[src/rtl/cpu_pkg.sv]
// Shared types and constants for the instruction-sequencing controller:
// the FSM state enum, opcodes, ALU select codes and instruction field positions.
package cpu_pkg;

   localparam int unsigned PC_W = 7;   // program counter / instruction address width
   localparam int unsigned IW   = 16;  // instruction width

   // Instruction field MSB positions; each field is taken with [MSB -: width]
   localparam int unsigned FLD_OP      = 15;  // opcode, 4 bits
   localparam int unsigned FLD_RA      = 11;  // rA for STORE/ADD/SUB, 4 bits
   localparam int unsigned FLD_RB      = 7;   // rB for ADD/SUB, 4 bits
   localparam int unsigned FLD_RQ      = 3;   // rQ for ADD/SUB, 4 bits
   localparam int unsigned FLD_LD_ADDR = 11;  // LOAD address, 8 bits
   localparam int unsigned FLD_LD_RA   = 3;   // LOAD destination, 4 bits
   localparam int unsigned FLD_ST_ADDR = 7;   // STORE address, 8 bits

   localparam int unsigned OP_W   = 4;
   localparam int unsigned REG_W  = 4;
   localparam int unsigned DADR_W = 8;
   localparam int unsigned ALU_W  = 3;

   localparam logic [OP_W-1:0] OP_NOOP  = 4'b0000;
   localparam logic [OP_W-1:0] OP_STORE = 4'b0001;
   localparam logic [OP_W-1:0] OP_LOAD  = 4'b0010;
   localparam logic [OP_W-1:0] OP_ADD   = 4'b0011;
   localparam logic [OP_W-1:0] OP_SUB   = 4'b0100;
   localparam logic [OP_W-1:0] OP_HALT  = 4'b0101;

   localparam logic [ALU_W-1:0] ALU_ZERO = 3'b000;
   localparam logic [ALU_W-1:0] ALU_ADD  = 3'b001;
   localparam logic [ALU_W-1:0] ALU_SUB  = 3'b010;

   typedef enum logic [3:0] {
      S_INIT   = 4'd0,
      S_FETCH  = 4'd1,
      S_DECODE = 4'd2,
      S_LOAD_A = 4'd3,
      S_LOAD_B = 4'd4,
      S_STORE  = 4'd5,
      S_ADD    = 4'd6,
      S_SUB    = 4'd7,
      S_HALT   = 4'd8
   } state_t;

   // Opcode field of an instruction word
   function automatic logic [OP_W-1:0] opcode(input logic [IW-1:0] instr);
      return instr[FLD_OP -: OP_W];
   endfunction

endpackage

[src/rtl/control_unit_if.sv]
// Bus between the controller, the instruction ROM and the datapath.
//   master : controller side (drives ROM address/read and datapath controls)
//   slave  : ROM/datapath side (returns IM_data)
interface control_unit_if;
   import cpu_pkg::*;

   logic [PC_W-1:0]   PC_addr;
   logic              IM_rd;
   logic [IW-1:0]     IM_data;
   logic [DADR_W-1:0] D_Addr;
   logic              D_wr;
   logic              RF_s;
   logic [REG_W-1:0]  RF_W_addr;
   logic              RF_W_en;
   logic [REG_W-1:0]  RF_Ra_addr;
   logic [REG_W-1:0]  RF_Rb_addr;
   logic [ALU_W-1:0]  Alu_s0;
   logic [3:0]        state_out;

   modport master (
      output PC_addr, IM_rd, D_Addr, D_wr, RF_s, RF_W_addr, RF_W_en,
             RF_Ra_addr, RF_Rb_addr, Alu_s0, state_out,
      input  IM_data
   );

   modport slave (
      input  PC_addr, IM_rd, D_Addr, D_wr, RF_s, RF_W_addr, RF_W_en,
             RF_Ra_addr, RF_Rb_addr, Alu_s0, state_out,
      output IM_data
   );

endinterface

[src/rtl/pc_ir.sv]
// Program counter and instruction register.
//   clk, reset : clock, asynchronous active-high reset (PC=0, IR=0)
//   i_pc_clr   : load PC with zero
//   i_pc_inc   : increment PC (wraps at 2^PC_W)
//   i_ir_ld    : load IR from i_ir_d
//   o_pc, o_ir : current PC and IR
module pc_ir
   import cpu_pkg::*;
(
   input  logic            clk,
   input  logic            reset,
   input  logic            i_pc_clr,
   input  logic            i_pc_inc,
   input  logic            i_ir_ld,
   input  logic [IW-1:0]   i_ir_d,
   output logic [PC_W-1:0] o_pc,
   output logic [IW-1:0]   o_ir
);

   logic [PC_W-1:0] r_pc;
   logic [IW-1:0]   r_ir;

   // PC: clear has priority over increment; natural wrap at the top
   always_ff @(posedge clk or posedge reset) begin
      if (reset) begin
         r_pc <= '0;
      end else if (i_pc_clr) begin
         r_pc <= '0;
      end else if (i_pc_inc) begin
         r_pc <= r_pc + PC_W'(1);
      end
   end

   always_ff @(posedge clk or posedge reset) begin
      if (reset) begin
         r_ir <= '0;
      end else if (i_ir_ld) begin
         r_ir <= i_ir_d;
      end
   end

   assign o_pc = r_pc;
   assign o_ir = r_ir;

endmodule

[src/rtl/control_unit.sv]
// Fetch/decode/execute sequencer driving the datapath control inputs.
//   clk, reset : clock, asynchronous active-high reset
//   bus        : master side of control_unit_if
//                (PC_addr/IM_rd to ROM, IM_data from ROM, datapath controls,
//                 state_out debug code)
// Controls are Moore outputs decoded from the state and IR registers, so an
// asynchronous reset clears them immediately.
module control_unit
   import cpu_pkg::*;
(
   input  logic          clk,
   input  logic          reset,
   control_unit_if.master bus
);

   state_t          r_state;
   logic [PC_W-1:0] w_pc;
   logic [IW-1:0]   w_ir;
   logic [OP_W-1:0] w_im_op;
   logic            w_pc_clr;
   logic            w_pc_inc;
   logic            w_ir_ld;
   logic            w_unused_ir_op;

   assign w_pc_clr = (r_state == S_INIT);
   assign w_pc_inc = (r_state == S_FETCH);
   assign w_ir_ld  = (r_state == S_DECODE);

   // Decode reads the ROM word directly; IR only becomes valid after this edge
   assign w_im_op = opcode(bus.IM_data);

   // IR opcode bits are not needed once the state encodes the instruction
   assign w_unused_ir_op = ^w_ir[FLD_OP -: OP_W];

   pc_ir u_pc_ir (
      .clk      (clk),
      .reset    (reset),
      .i_pc_clr (w_pc_clr),
      .i_pc_inc (w_pc_inc),
      .i_ir_ld  (w_ir_ld),
      .i_ir_d   (bus.IM_data),
      .o_pc     (w_pc),
      .o_ir     (w_ir)
   );

   // State register with next-state selection
   always_ff @(posedge clk or posedge reset) begin
      if (reset) begin
         r_state <= S_INIT;
      end else begin
         case (r_state)
            S_INIT:   r_state <= S_FETCH;
            S_FETCH:  r_state <= S_DECODE;
            S_DECODE: begin
               case (w_im_op)
                  OP_NOOP:  r_state <= S_FETCH;
                  OP_LOAD:  r_state <= S_LOAD_A;
                  OP_STORE: r_state <= S_STORE;
                  OP_ADD:   r_state <= S_ADD;
                  OP_SUB:   r_state <= S_SUB;
                  OP_HALT:  r_state <= S_HALT;
                  default:  r_state <= S_FETCH;  // illegal opcodes act as NOOP
               endcase
            end
            S_LOAD_A: r_state <= S_LOAD_B;
            S_LOAD_B: r_state <= S_FETCH;
            S_STORE:  r_state <= S_FETCH;
            S_ADD:    r_state <= S_FETCH;
            S_SUB:    r_state <= S_FETCH;
            S_HALT:   r_state <= S_HALT;
            default:  r_state <= S_INIT;
         endcase
      end
   end

   // Moore output decode
   always_comb begin
      bus.PC_addr    = '0;
      bus.IM_rd      = 1'b0;
      bus.D_Addr     = '0;
      bus.D_wr       = 1'b0;
      bus.RF_s       = 1'b0;
      bus.RF_W_addr  = '0;
      bus.RF_W_en    = 1'b0;
      bus.RF_Ra_addr = '0;
      bus.RF_Rb_addr = '0;
      bus.Alu_s0     = ALU_ZERO;
      case (r_state)
         S_FETCH: begin
            bus.PC_addr = w_pc;
            bus.IM_rd   = 1'b1;
         end
         S_LOAD_A: begin
            // Address held one cycle ahead to cover the data-memory read latency
            bus.D_Addr = w_ir[FLD_LD_ADDR -: DADR_W];
            bus.RF_s   = 1'b1;
         end
         S_LOAD_B: begin
            bus.D_Addr    = w_ir[FLD_LD_ADDR -: DADR_W];
            bus.RF_s      = 1'b1;
            bus.RF_W_addr = w_ir[FLD_LD_RA -: REG_W];
            bus.RF_W_en   = 1'b1;
         end
         S_STORE: begin
            bus.D_Addr     = w_ir[FLD_ST_ADDR -: DADR_W];
            bus.RF_Ra_addr = w_ir[FLD_RA -: REG_W];
            bus.D_wr       = 1'b1;
         end
         S_ADD, S_SUB: begin
            bus.RF_Ra_addr = w_ir[FLD_RA -: REG_W];
            bus.RF_Rb_addr = w_ir[FLD_RB -: REG_W];
            bus.RF_W_addr  = w_ir[FLD_RQ -: REG_W];
            bus.RF_W_en    = 1'b1;
            bus.Alu_s0     = (r_state == S_ADD) ? ALU_ADD : ALU_SUB;
         end
         default: begin
         end
      endcase
   end

   assign bus.state_out = r_state;

endmodule

[src/flat_wrapper.sv]
// flat-port wrapper written by rule: the top's interface ports become plain ports
module control_unit_flat import cpu_pkg::*;
  (clk, reset, bus_PC_addr, bus_IM_rd, bus_D_Addr, bus_D_wr, bus_RF_s, bus_RF_W_addr, bus_RF_W_en, bus_RF_Ra_addr, bus_RF_Rb_addr, bus_Alu_s0, bus_state_out, bus_IM_data);
  control_unit_if bus_i ();
  input  logic clk;
  input  logic reset;
  output wire logic [$bits(bus_i.PC_addr)-1:0] bus_PC_addr;
  output wire logic [$bits(bus_i.IM_rd)-1:0] bus_IM_rd;
  output wire logic [$bits(bus_i.D_Addr)-1:0] bus_D_Addr;
  output wire logic [$bits(bus_i.D_wr)-1:0] bus_D_wr;
  output wire logic [$bits(bus_i.RF_s)-1:0] bus_RF_s;
  output wire logic [$bits(bus_i.RF_W_addr)-1:0] bus_RF_W_addr;
  output wire logic [$bits(bus_i.RF_W_en)-1:0] bus_RF_W_en;
  output wire logic [$bits(bus_i.RF_Ra_addr)-1:0] bus_RF_Ra_addr;
  output wire logic [$bits(bus_i.RF_Rb_addr)-1:0] bus_RF_Rb_addr;
  output wire logic [$bits(bus_i.Alu_s0)-1:0] bus_Alu_s0;
  output wire logic [$bits(bus_i.state_out)-1:0] bus_state_out;
  input wire logic [$bits(bus_i.IM_data)-1:0] bus_IM_data;
  assign bus_PC_addr = bus_i.PC_addr;
  assign bus_IM_rd = bus_i.IM_rd;
  assign bus_D_Addr = bus_i.D_Addr;
  assign bus_D_wr = bus_i.D_wr;
  assign bus_RF_s = bus_i.RF_s;
  assign bus_RF_W_addr = bus_i.RF_W_addr;
  assign bus_RF_W_en = bus_i.RF_W_en;
  assign bus_RF_Ra_addr = bus_i.RF_Ra_addr;
  assign bus_RF_Rb_addr = bus_i.RF_Rb_addr;
  assign bus_Alu_s0 = bus_i.Alu_s0;
  assign bus_state_out = bus_i.state_out;
  assign bus_i.IM_data = bus_IM_data;
  control_unit u_core (.clk(clk), .reset(reset), .bus(bus_i));
endmodule
[config.mk]
export PLATFORM = ihp-sg13g2
export DESIGN_NAME = control_unit_flat
export DESIGN_NICKNAME = d
export VERILOG_FILES = /design/src/rtl/cpu_pkg.sv /design/src/rtl/control_unit_if.sv /design/src/rtl/pc_ir.sv /design/src/rtl/control_unit.sv /design/src/flat_wrapper.sv
export SDC_FILE = /design/constraint.sdc
export NUM_CORES = 1
export LEC_CHECK = 0
export BUFFER_PORTS_ARGS = -buffer_cell sg13g2_buf_4
export CORE_UTILIZATION = 52
export DETAILED_ROUTE_END_ITERATION = 16
export PLACE_DENSITY = 0.8
export SYNTH_ARGS = -nofsm -noshare
export SYNTH_HDL_FRONTEND = slang
export SYNTH_HIERARCHICAL = 1
export SYNTH_SLANG_ARGS = --single-unit
[constraint.sdc]
create_clock -name clk -period 1.63 [get_ports clk]
set_input_delay 0.163 -clock clk [delete_from_list [all_inputs] [get_ports clk]]
set_output_delay 0.163 -clock clk [all_outputs]
set_load 0.05 [all_outputs]
==> results by group, run 1 <==
Status
  • Status: finished, final reports clean

STA
  • Final TNS setup: 0 ns
  • Max Slew Vio Count: 0
  • Crit share post-route: 0.908
  • RSZ-0062 raised after global routing: false
  • Final Critical Period: 1.48 ns
  • Max-fanout violation count: 0
  • Worst Tran Pin Value: 0.399 ns
  • Final Skew: 0.00380 ns
  • Max Clk Rate: 676 MHz
  • Fin. Hold Viols: 0
  • Rel. slew slack: 0.841
  • Setup-failing EPs final: 0

Detailed routing
  • Antenna Violating Nets Remaining: 0
  • Drt via density: 5.77
  • Avg WL per Cell: 24.5 µm
  • Drt drc: 0
  • Pre-Repair DR Iteration Count: 4
  • Initial DRC count: 80
  • Drt total wl: 5.31 mm
  • Via count: 1253

Pwr
  • PwrDens: 893 mW/mm²
  • Worst IR Drop VDD: 7.80 mV
  • Leakage power: 93.8 nW

Synth
  • Warnings from Yosys: 5
  • Gate Count Post-Synth: 152
  • Syn Nets: 170
  • Synth Area per Inst: 16.2 µm²
  • Netlist Area Pre-Place: 0.00246 mm²

Floorplan
  • Initial Utilization: 0.562
  • Die W: 104 µm
  • Tap Count: 0
  • Site row count: 17
  • Core box area: 0.00438 mm²
  • Die height: 104 µm
  • Die ar.: 0.0108 mm²
  • I/O pins: 56

Clock network
  • Later-pin clock latency in the skew report: 0.19 ns
  • CTS sink cnt: 23
  • # H-tree levels: 2
  • CTS tree: built
  • Reg clk slew, reported paths: 0.07 ns
  • Clock Path Buffers: 2
  • Root buffer cell: buf_2
  • Total CTS buffers: 5

Layout
  • Area of the multi-input gates: 0.00112 mm²
  • Ratio of cells with drive above 1 in the final layout: 0.300
  • Area Overhead vs Synth: 33.0%
  • Post-Layout Cell Count: 217
  • Nets: 236
  • Filler instances: 208
  • Number of diodes: 0
  • Register area: 0.00113 mm²

Global routing
  • Largest net degree at the start of global routing: 9
  • Initial antenna violation count: 0
  • GR Overflow Total: 0
  • Total GRT Usage: 0.0726
  • First-pass GRT wire length: 8.68 mm
  • Vias in the first global route: 1313

Critical path
  • Critical Path Max Stage Delay: 0.28 ns
  • Worst Setup SP: u_core/bus.state_out[1]
  • Reg2Reg Launch Point: u_core/bus.state_out[3]
  • Crit-path leading delay family: buffers and inverters
  • Crit end category: output pin
  • Worst EP required: 1.47 ns
  • CP max-delay cell: dfrbpq_1
  • Worst Path Buf+Inv: 3
  • R2R Setup Slk: 0.32 ns
  • Crit Path Max Fanout: 7
  • Most used cell, CP: buf_1
  • Crit path kind: reg -> out
  • WP depth: 6
  • Kind of start point of the critical path: register
  • RR Endpoint: u_core/u_pc_ir/o_pc[5]
  • R2R depth: 5
  • Worst setup path end: bus_D_Addr[3]
  • CP Data Arrival Time: 1.32 ns
  • CP Cell Sequence: buf_1, nor2b_1, a22oi_1, buf_1, o21ai_1, buf_4

Placed design
  • I/O Buffers: 54
  • Placed Instances: 208
  • Hpwl dp: 4.46 mm
  • RePlAce Congestion: 0.538

Hold path
  • Hold Path Class: in -> reg

Flow run
  • Max-Cap Viols: 0
## area by class of cell
class                   instances  share of cell area
inverters                      16              0.0266
flip-flops and latches         23               0.344
clock inverters                 1             0.00166
tie cells                       1             0.00222
clock buffers                   5              0.0139
multi-input cells             103               0.341
repair buffers                 68               0.271
## where the power goes
part | switching, mW | total, mW | internal [mW]
clock | 0.115 | 0.179 | 0.0633
sequential | 0.137 | 1.20 | 1.06
combinational | 0.929 | 1.55 | 0.618
## cell usage in the layout, fill, tap and decap left out, types with 3 or more instances in the layout
| cell | count |
|---|---|
| inv_1 | 17 |
| buf_2 | 5 |
| a21oi_1 | 4 |
| buf_4 | 54 |
| nand2_1 | 6 |
| nor2b_2 | 4 |
| nor3_1 | 8 |
| o21ai_1 | 13 |
| nor2_1 | 6 |
| or3_1 | 4 |
| and2_1 | 16 |
| mux2_1 | 13 |
| buf_1 | 14 |
| nor2b_1 | 3 |
| dfrbpq_1 | 23 |
| nand3_1 | 10 |
## through the flow
stage                     utilization  setup slack, ns  hold WS (ns)  instance area, µm²  power [mW]
final                           0.747            0.150         0.149                3270        2.92
after CTS                       0.741           0.0784         0.143                3240        2.90
after global placement          0.729            0.385         0.300                3190        2.70
after floorplan                     -           0.0131         0.289                2460        2.27
after detailed placement        0.729            0.314         0.323                3190        2.73
after global routing            0.747           0.0311         0.125                3270        3.07
## state kept, by name, summed over array words and instances, names as in the netlist
name and count:
u_core/u_pc_ir/o_pc 7, u_core/u_pc_ir/o_ir 12, u_core/bus.state_out 4
## how the worst min path moves through the flow
stage | cells after the start | end | slack, ns | start
2_1_floorplan | 2 | u_core/u_pc_ir/o_pc[6] | 0.29 | u_core/u_pc_ir/o_pc[6]
3_3_place_gp | 2 | u_core/u_pc_ir/o_pc[6] | 0.30 | u_core/u_pc_ir/o_pc[6]
3_5_place_dp | 1 | u_core/u_pc_ir/o_ir[5] | 0.32 | u_core/u_pc_ir/o_ir[5]
4_1_cts | 2 | u_core/u_pc_ir/o_ir[7] | 0.14 | bus_IM_data[7]
5_1_grt | 2 | u_core/u_pc_ir/o_ir[7] | 0.13 | bus_IM_data[7]
6_report | 2 | u_core/u_pc_ir/o_ir[7] | 0.15 | bus_IM_data[7]
## metal layers
metal,global-route usage,wire length (µm),vias to the layer above
Metal3,0.100,2100,29
Metal4,0,112,0
Metal5,0,0,-
Metal2,0.204,3090,565
Metal1,-,-,659
## what timing repair did
item | CTS | global route
hold endpoints to repair | 0 | 0
gates resized for setup | 0 | 2
endpoints found under the setup margin | 0 | 5
setup buffers | 0 | 3
hold buffers | 0 | 0
No activity file was read; power rests on OpenSTA's default activity.
==> run 2: changes to the inputs <==
--- a/config.mk
+++ b/config.mk
@@ -8,5 +8,7 @@
 export BUFFER_PORTS_ARGS = -buffer_cell sg13g2_buf_4
-export CORE_UTILIZATION = 52
+export CELL_PAD_IN_SITES_DETAIL_PLACEMENT = 0
+export CELL_PAD_IN_SITES_GLOBAL_PLACEMENT = 2
+export CORE_UTILIZATION = 33
 export DETAILED_ROUTE_END_ITERATION = 16
-export PLACE_DENSITY = 0.8
+export PLACE_DENSITY = 0.79
 export SYNTH_ARGS = -nofsm -noshare
==> constraint.sdc (replaced) <==
create_clock -name clk -period 1.63 [get_ports clk]
set_input_delay 0.0815 -clock clk [delete_from_list [all_inputs] [get_ports clk]]
set_output_delay 0.0815 -clock clk [all_outputs]
set_load 0.05 [all_outputs]
==> run 2 against run 1 <==
Effect of this change:
- count of clock-buffer cells in the layout is the same
- final area fell by 0.22%
- routed wire length is 5.6% higher
- flip-flop and latch count unchanged
- first-iteration DRC count is 19% lower
- highest routed layer unchanged
- total power is 1.1% higher
- core utilization fell by 29 points
==> results by group, run 2 (synthesis results as in run 1) <==
Critical path
  • Crit path kind: reg -> out
  • CP max-delay cell: dfrbpq_1
  • CP Data Arrival Time: 1.37 ns
  • Critical Path Max Stage Delay: 0.23 ns
  • Kind of start point of the critical path: register
  • Most used cell, CP: buf_1
  • Crit Path Max Fanout: 6
  • Crit end category: output pin
  • CP Cell Sequence: buf_1, nor2b_1, a22oi_1, buf_1, o21ai_1, buf_4
  • Worst EP required: 1.55 ns
  • R2R depth: 5

Placed design
  • I/O Buffers: 54
  • Area after DPL: 0.00319 mm²
  • RePlAce Congestion: 0.532
  • Place WS: 0.241 ns
  • Hpwl dp: 4.62 mm

Layout
  • Area of the multi-input gates: 0.00111 mm²
  • Number of diodes: 0
  • Commonest non-fill, non-tap cells in the layout: buf_4 (59), dfrbpq_1 (23), inv_1 (17)
  • Commonest non-fill, non-tap cell in the layout: buf_4
  • Nets: 232
  • Design area: 0.00327 mm²
  • Core Util, Final: 0.457
  • Area Overhead vs Synth: 32.7%
  • Filler instances: 447
  • Register area: 0.00113 mm²
  • Largest register FFs: 12
  • Ratio of cells with drive above 1 in the final layout: 0.300

Global routing
  • Initial antenna violation count: 0
  • Total GRT Usage: 0.0553
  • GR Overflow Total: 0
  • First-pass GRT wire length: 8.72 mm
  • Vias in the first global route: 1278
  • Largest net degree at the start of global routing: 9

Floorplan
  • Die W: 121 µm
  • Die height: 121 µm
  • Core box area: 0.00715 mm²
  • Site row count: 22
  • Die ar.: 0.0147 mm²
  • Tap Count: 0
  • Initial Utilization: 0.344
  • I/O pins: 56

STA
  • Rel. slew slack: 0.825
  • Final WS setup: 0.179 ns
  • RSZ-0062 raised after global routing: false
  • Max Slew Vio Count: 0
  • Worst Tran Pin Value: 0.438 ns
  • Max-fanout violation count: 0
  • Final Skew: 0.00483 ns
  • Final TNS setup: 0 ns
  • Fin. Hold Viols: 0
  • Crit share post-route: 0.890
  • Max Clk Rate: 689 MHz
  • Final Critical Period: 1.45 ns
  • Setup-failing EPs final: 0

Detailed routing
  • Drt via density: 5.57
  • Via count: 1187
  • Avg WL per Cell: 26.3 µm
  • Drt drc: 0
  • Initial DRC count: 65
  • Drt total wl: 5.61 mm
  • Pre-Repair DR Iteration Count: 4
  • Antenna Violating Nets Remaining: 0

Clock network
  • # resized after CTS: 0
  • CTS sink cnt: 23
  • # hold bufs at CTS: 0
  • Post-CTS Setup Repair Bufs: 0
  • Later-pin clock latency in the skew report: 0.19 ns
  • CTS tree: built
  • # H-tree levels: 2
  • Root buffer cell: buf_4
  • Clock Path Buffers: 2
  • Reg clk slew, reported paths: 0.05 ns
  • Total CTS buffers: 5

Pwr
  • Total power: 2.96 mW
  • Worst IR Drop VDD: 4.86 mV
  • Leakage power: 262 nW
  • PwrDens: 905 mW/mm²

Flow run
  • Max-Cap Viols: 0

Hold path
  • Hold Path Class: in -> reg
  • Worst hold path stage count: 2

Status
  • Status: finished, final reports clean
[run 2: final timing paths]
kind / start / slack (ns) / endpoint
max in group asynchronous: reset / 1.10 / u_core/u_pc_ir/o_ir[9]
min in group asynchronous: reset / 0.18 / u_core/bus.state_out[2]
hold reg to reg: u_core/u_pc_ir/o_pc[6] / 0.33 / u_core/u_pc_ir/o_pc[6]
hold / removal: bus_IM_data[4] / 0.07 / u_core/u_pc_ir/o_ir[4]
setup / recovery: u_core/bus.state_out[1] / 0.18 / bus_D_Addr[2]
setup reg to reg: u_core/bus.state_out[2] / 0.23 / u_core/u_pc_ir/o_pc[6]
[run 2: layout make-up]
class                   count  area share
clock buffers               5      0.0222
inverters                  16      0.0267
repair buffers             64       0.263
tie cells                   1     0.00222
multi-input cells         103       0.339
flip-flops and latches     23       0.345
clock inverters             1     0.00167
[run 2: report_power, final]
group	switching [mW]	total [mW]	internal, mW
logic	0.929	1.52	0.595
clock network	0.126	0.241	0.115
registers	0.126	1.19	1.07
total	1.18	2.96	1.78
[run 2: worst max-delay path, delay by kind of cell, from the launching register on]
| family | cells | cell delay (ns) |
|---|---|---|
| AOI/OAI and AO/OA | 2 | 0.32 |
| DFF | 1 | 0.23 |
| buffers and inverters | 3 | 0.48 |
| and+or+nand+nor | 1 | 0.15 |
[run 2: through the flow]
stage | instances | hold WS, ns
CTS | 213 | 0.0667
global route | 213 | 0.0579
floorplan | 152 | 0.211
finish | 213 | 0.0735
global placement | 207 | 0.277
detailed placement | 207 | 0.278
[run 2: metal layers]
metal / vias to the layer above / global-route usage / routed length, µm / share of wire
Metal4: 0 / 0 / 62 / 0.011
Metal5: - / 0 / 0 / 0
Metal3: 9 / 0.0903 / 2580 / 0.46
Metal1: 651 / - / - / -
Metal2: 527 / 0.136 / 2970 / 0.53
==> run 3: changes to the inputs <==
Settings changed: CORE_UTILIZATION 33 to 31, SYNTH_HIERARCHICAL 1 to default.
==> run 3 against run 2 <==
Effect of this change:
- die area up 2.8%
- largest power group unchanged
- flip-flop and latch count unchanged
- via count up 3.7%
- register-to-register slack better by 0.24 ns
- critical path depth unchanged
- core utilization down 0.85 points
- first-iteration DRC count down 11%
- largest cell class unchanged
- non-clock buffer count up 2
- total power down 2.4%
==> results by group, run 3 <==
Synth
  • Netlist Area Pre-Place: 0.00240 mm²
  • Syn Nets: 168
  • Area contributors post-synth: dfrbpq_1 (47%), mux2_1 (9.8%), o21ai_1 (6.8%)
  • Post-synth top cells: dfrbpq_1 (23), o21ai_1 (18), nand2_1 (15)
  • Gate Count Post-Synth: 150
  • Yosys top cell by area: dfrbpq_1
  • Seq/Total Area, Yosys: 0.469
  • #FFs+latches synth: 23
  • Count leader, synth: dfrbpq_1
  • Primary FF master, synth: dfrbpq_1
  • Warnings from Yosys: 1
  • Yosys top cell area share: 0.469
  • Yosys cell types: 29
  • Synth Area per Inst: 16.0 µm²

Detailed routing
  • Drt drc: 0
  • Initial DRC count: 58
  • WL Metal4: 105 µm
  • Pre-Repair DR Iteration Count: 4
  • Drt total wl: 5.56 mm
  • WL Metal3: 2.44 mm
  • Drt via density: 5.73
  • Via count: 1231
  • Antenna Violating Nets Remaining: 0
  • Highest routed layer: Metal4
  • DRT Metal2 WL: 3.01 mm
  • Avg WL per Cell: 25.9 µm

Floorplan
  • Die height: 123 µm
  • I/O pins: 56
  • Tap Count: 0
  • Initial Utilization: 0.331
  • Die W: 123 µm
  • Site row count: 22
  • Die ar.: 0.0151 mm²
  • Core box area: 0.00726 mm²

Clock network
  • # resized after CTS: 0
  • Later-pin clock latency in the skew report: 0.19 ns
  • # hold bufs at CTS: 0
  • Reg clk slew, reported paths: 0.04 ns
  • Post-CTS Setup Repair Bufs: 0
  • # H-tree levels: 2
  • Total CTS buffers: 5
  • CTS tree: built
  • CTS sink cnt: 23
  • Clock Path Buffers: 2
  • Root buffer cell: buf_4

Global routing
  • Initial antenna violation count: 0
  • Largest net degree at the start of global routing: 9
  • Total GRT Usage: 0.0519
  • Vias in the first global route: 1343
  • GR Overflow Total: 0
  • First-pass GRT wire length: 8.83 mm

STA
  • Final Critical Period: 1.43 ns
  • Crit share post-route: 0.880
  • Max Slew Vio Count: 0
  • Rel. slew slack: 0.900
  • Final WS setup: 0.196 ns
  • Final TNS setup: 0 ns
  • Setup-failing EPs final: 0
  • Final Skew: 0.00224 ns
  • RSZ-0062 raised after global routing: false
  • Worst Tran Pin Value: 0.251 ns
  • Fin. Hold Viols: 0
  • Max-fanout violation count: 0
  • Max Clk Rate: 697 MHz

Status
  • Status: finished, final reports clean

Layout
  • Largest register FFs: 12
  • Ratio of cells with drive above 1 in the final layout: 0.307
  • Commonest non-fill, non-tap cells in the layout: buf_4 (59), dfrbpq_1 (23), o21ai_1 (18)
  • Commonest non-fill, non-tap cell in the layout: buf_4
  • Area Overhead vs Synth: 35.6%
  • Filler instances: 452
  • Nets: 234
  • Number of diodes: 0

Critical path
  • Worst EP required: 1.55 ns
  • Crit Path Max Fanout: 8
  • Crit end category: output pin
  • Worst Setup SP: u_core.bus.state_out[1]
  • Reg2Reg Launch Point: u_core.bus.state_out[0]
  • Kind of start point of the critical path: register
  • CP Data Arrival Time: 1.35 ns
  • Crit path kind: reg -> out

Hold path
  • Hold Startpoint: bus_IM_data[8]
  • Hold Path Class: in -> reg

Placed design
  • Place WS: 0.412 ns
  • Hpwl dp: 4.67 mm
  • I/O Buffers: 54
  • RePlAce Congestion: 0.548

Pwr
  • Leakage power: 272 nW
  • Worst IR Drop VDD: 4.86 mV
  • PwrDens: 885 mW/mm²

Flow run
  • Max-Cap Viols: 0
run 3: cell type report:
| type | count | area, µm² | share of cell area |
|---|---|---|---|
| Clock buffer | 5 | 72.6 | 0.0223 |
| Inverter | 16 | 94.3 | 0.0290 |
| Multi-Input combinational cell | 103 | 1080 | 0.331 |
| Timing Repair Buffer | 66 | 873 | 0.268 |
| Tie cell | 1 | 7.26 | 0.00223 |
| Clock inverter | 1 | 5.44 | 0.00167 |
| Sequential cell | 23 | 1130 | 0.346 |
run 3: final timing paths:
path	cells after the start	end	slack [ns]
max	6	bus_D_Addr[7]	0.20
min	2	u_core.u_pc_ir.o_ir[8]	0.08
max reg2reg	4	u_core.u_pc_ir.o_ir[11]	0.47
min reg2reg	2	u_core.u_pc_ir.o_pc[6]	0.32
max in group asynchronous	3	u_core.u_pc_ir.o_ir[1]	1.21
min in group asynchronous	2	u_core.u_pc_ir.o_pc[3]	0.13
run 3: critical path, cell delays in order, from the launching register on:
cell and delay (ns):
dfrbpq_1 0.27, nor2_1 0.21, nand2_1 0.09, a21o_1 0.13, buf_1 0.14, o21ai_1 0.15
buf_4 0.17
run 3: cells by family after synthesis:
logic type      synth area share
simple gates               0.234
compound gates             0.117
flops                      0.469
buf+inv                   0.0785
mux                       0.0982
other cells              0.00302
run 3: stage by stage:
stage	power [mW]	std cells	hold slack, ns	instance area, µm²	util
after detailed placement	2.67	209	0.277	3180	0.438
after floorplan	2.20	150	0.213	2400	-
after global placement	2.67	209	0.276	3180	0.438
after global routing	3.06	215	0.0621	3260	0.449
after CTS	2.92	215	0.0707	3260	0.449
final	2.88	215	0.0752	3260	0.449
run 3: report_power, final:
| group | internal (mW) | total [mW] | switching [mW] |
|---|---|---|---|
| Clock | 0.115 | 0.237 | 0.122 |
| Combinational | 0.552 | 1.44 | 0.890 |
| Sequential | 1.07 | 1.21 | 0.138 |
| Total | 1.73 | 2.88 | 1.15 |
run 3: metal layers:
| metal | vias to the layer above | GRT usage |
|---|---|---|
| Metal1 | 655 | - |
| Metal2 | 549 | 0.135 |
| Metal3 | 27 | 0.0797 |
| Metal4 | 0 | 0 |
| Metal5 | - | 0 |
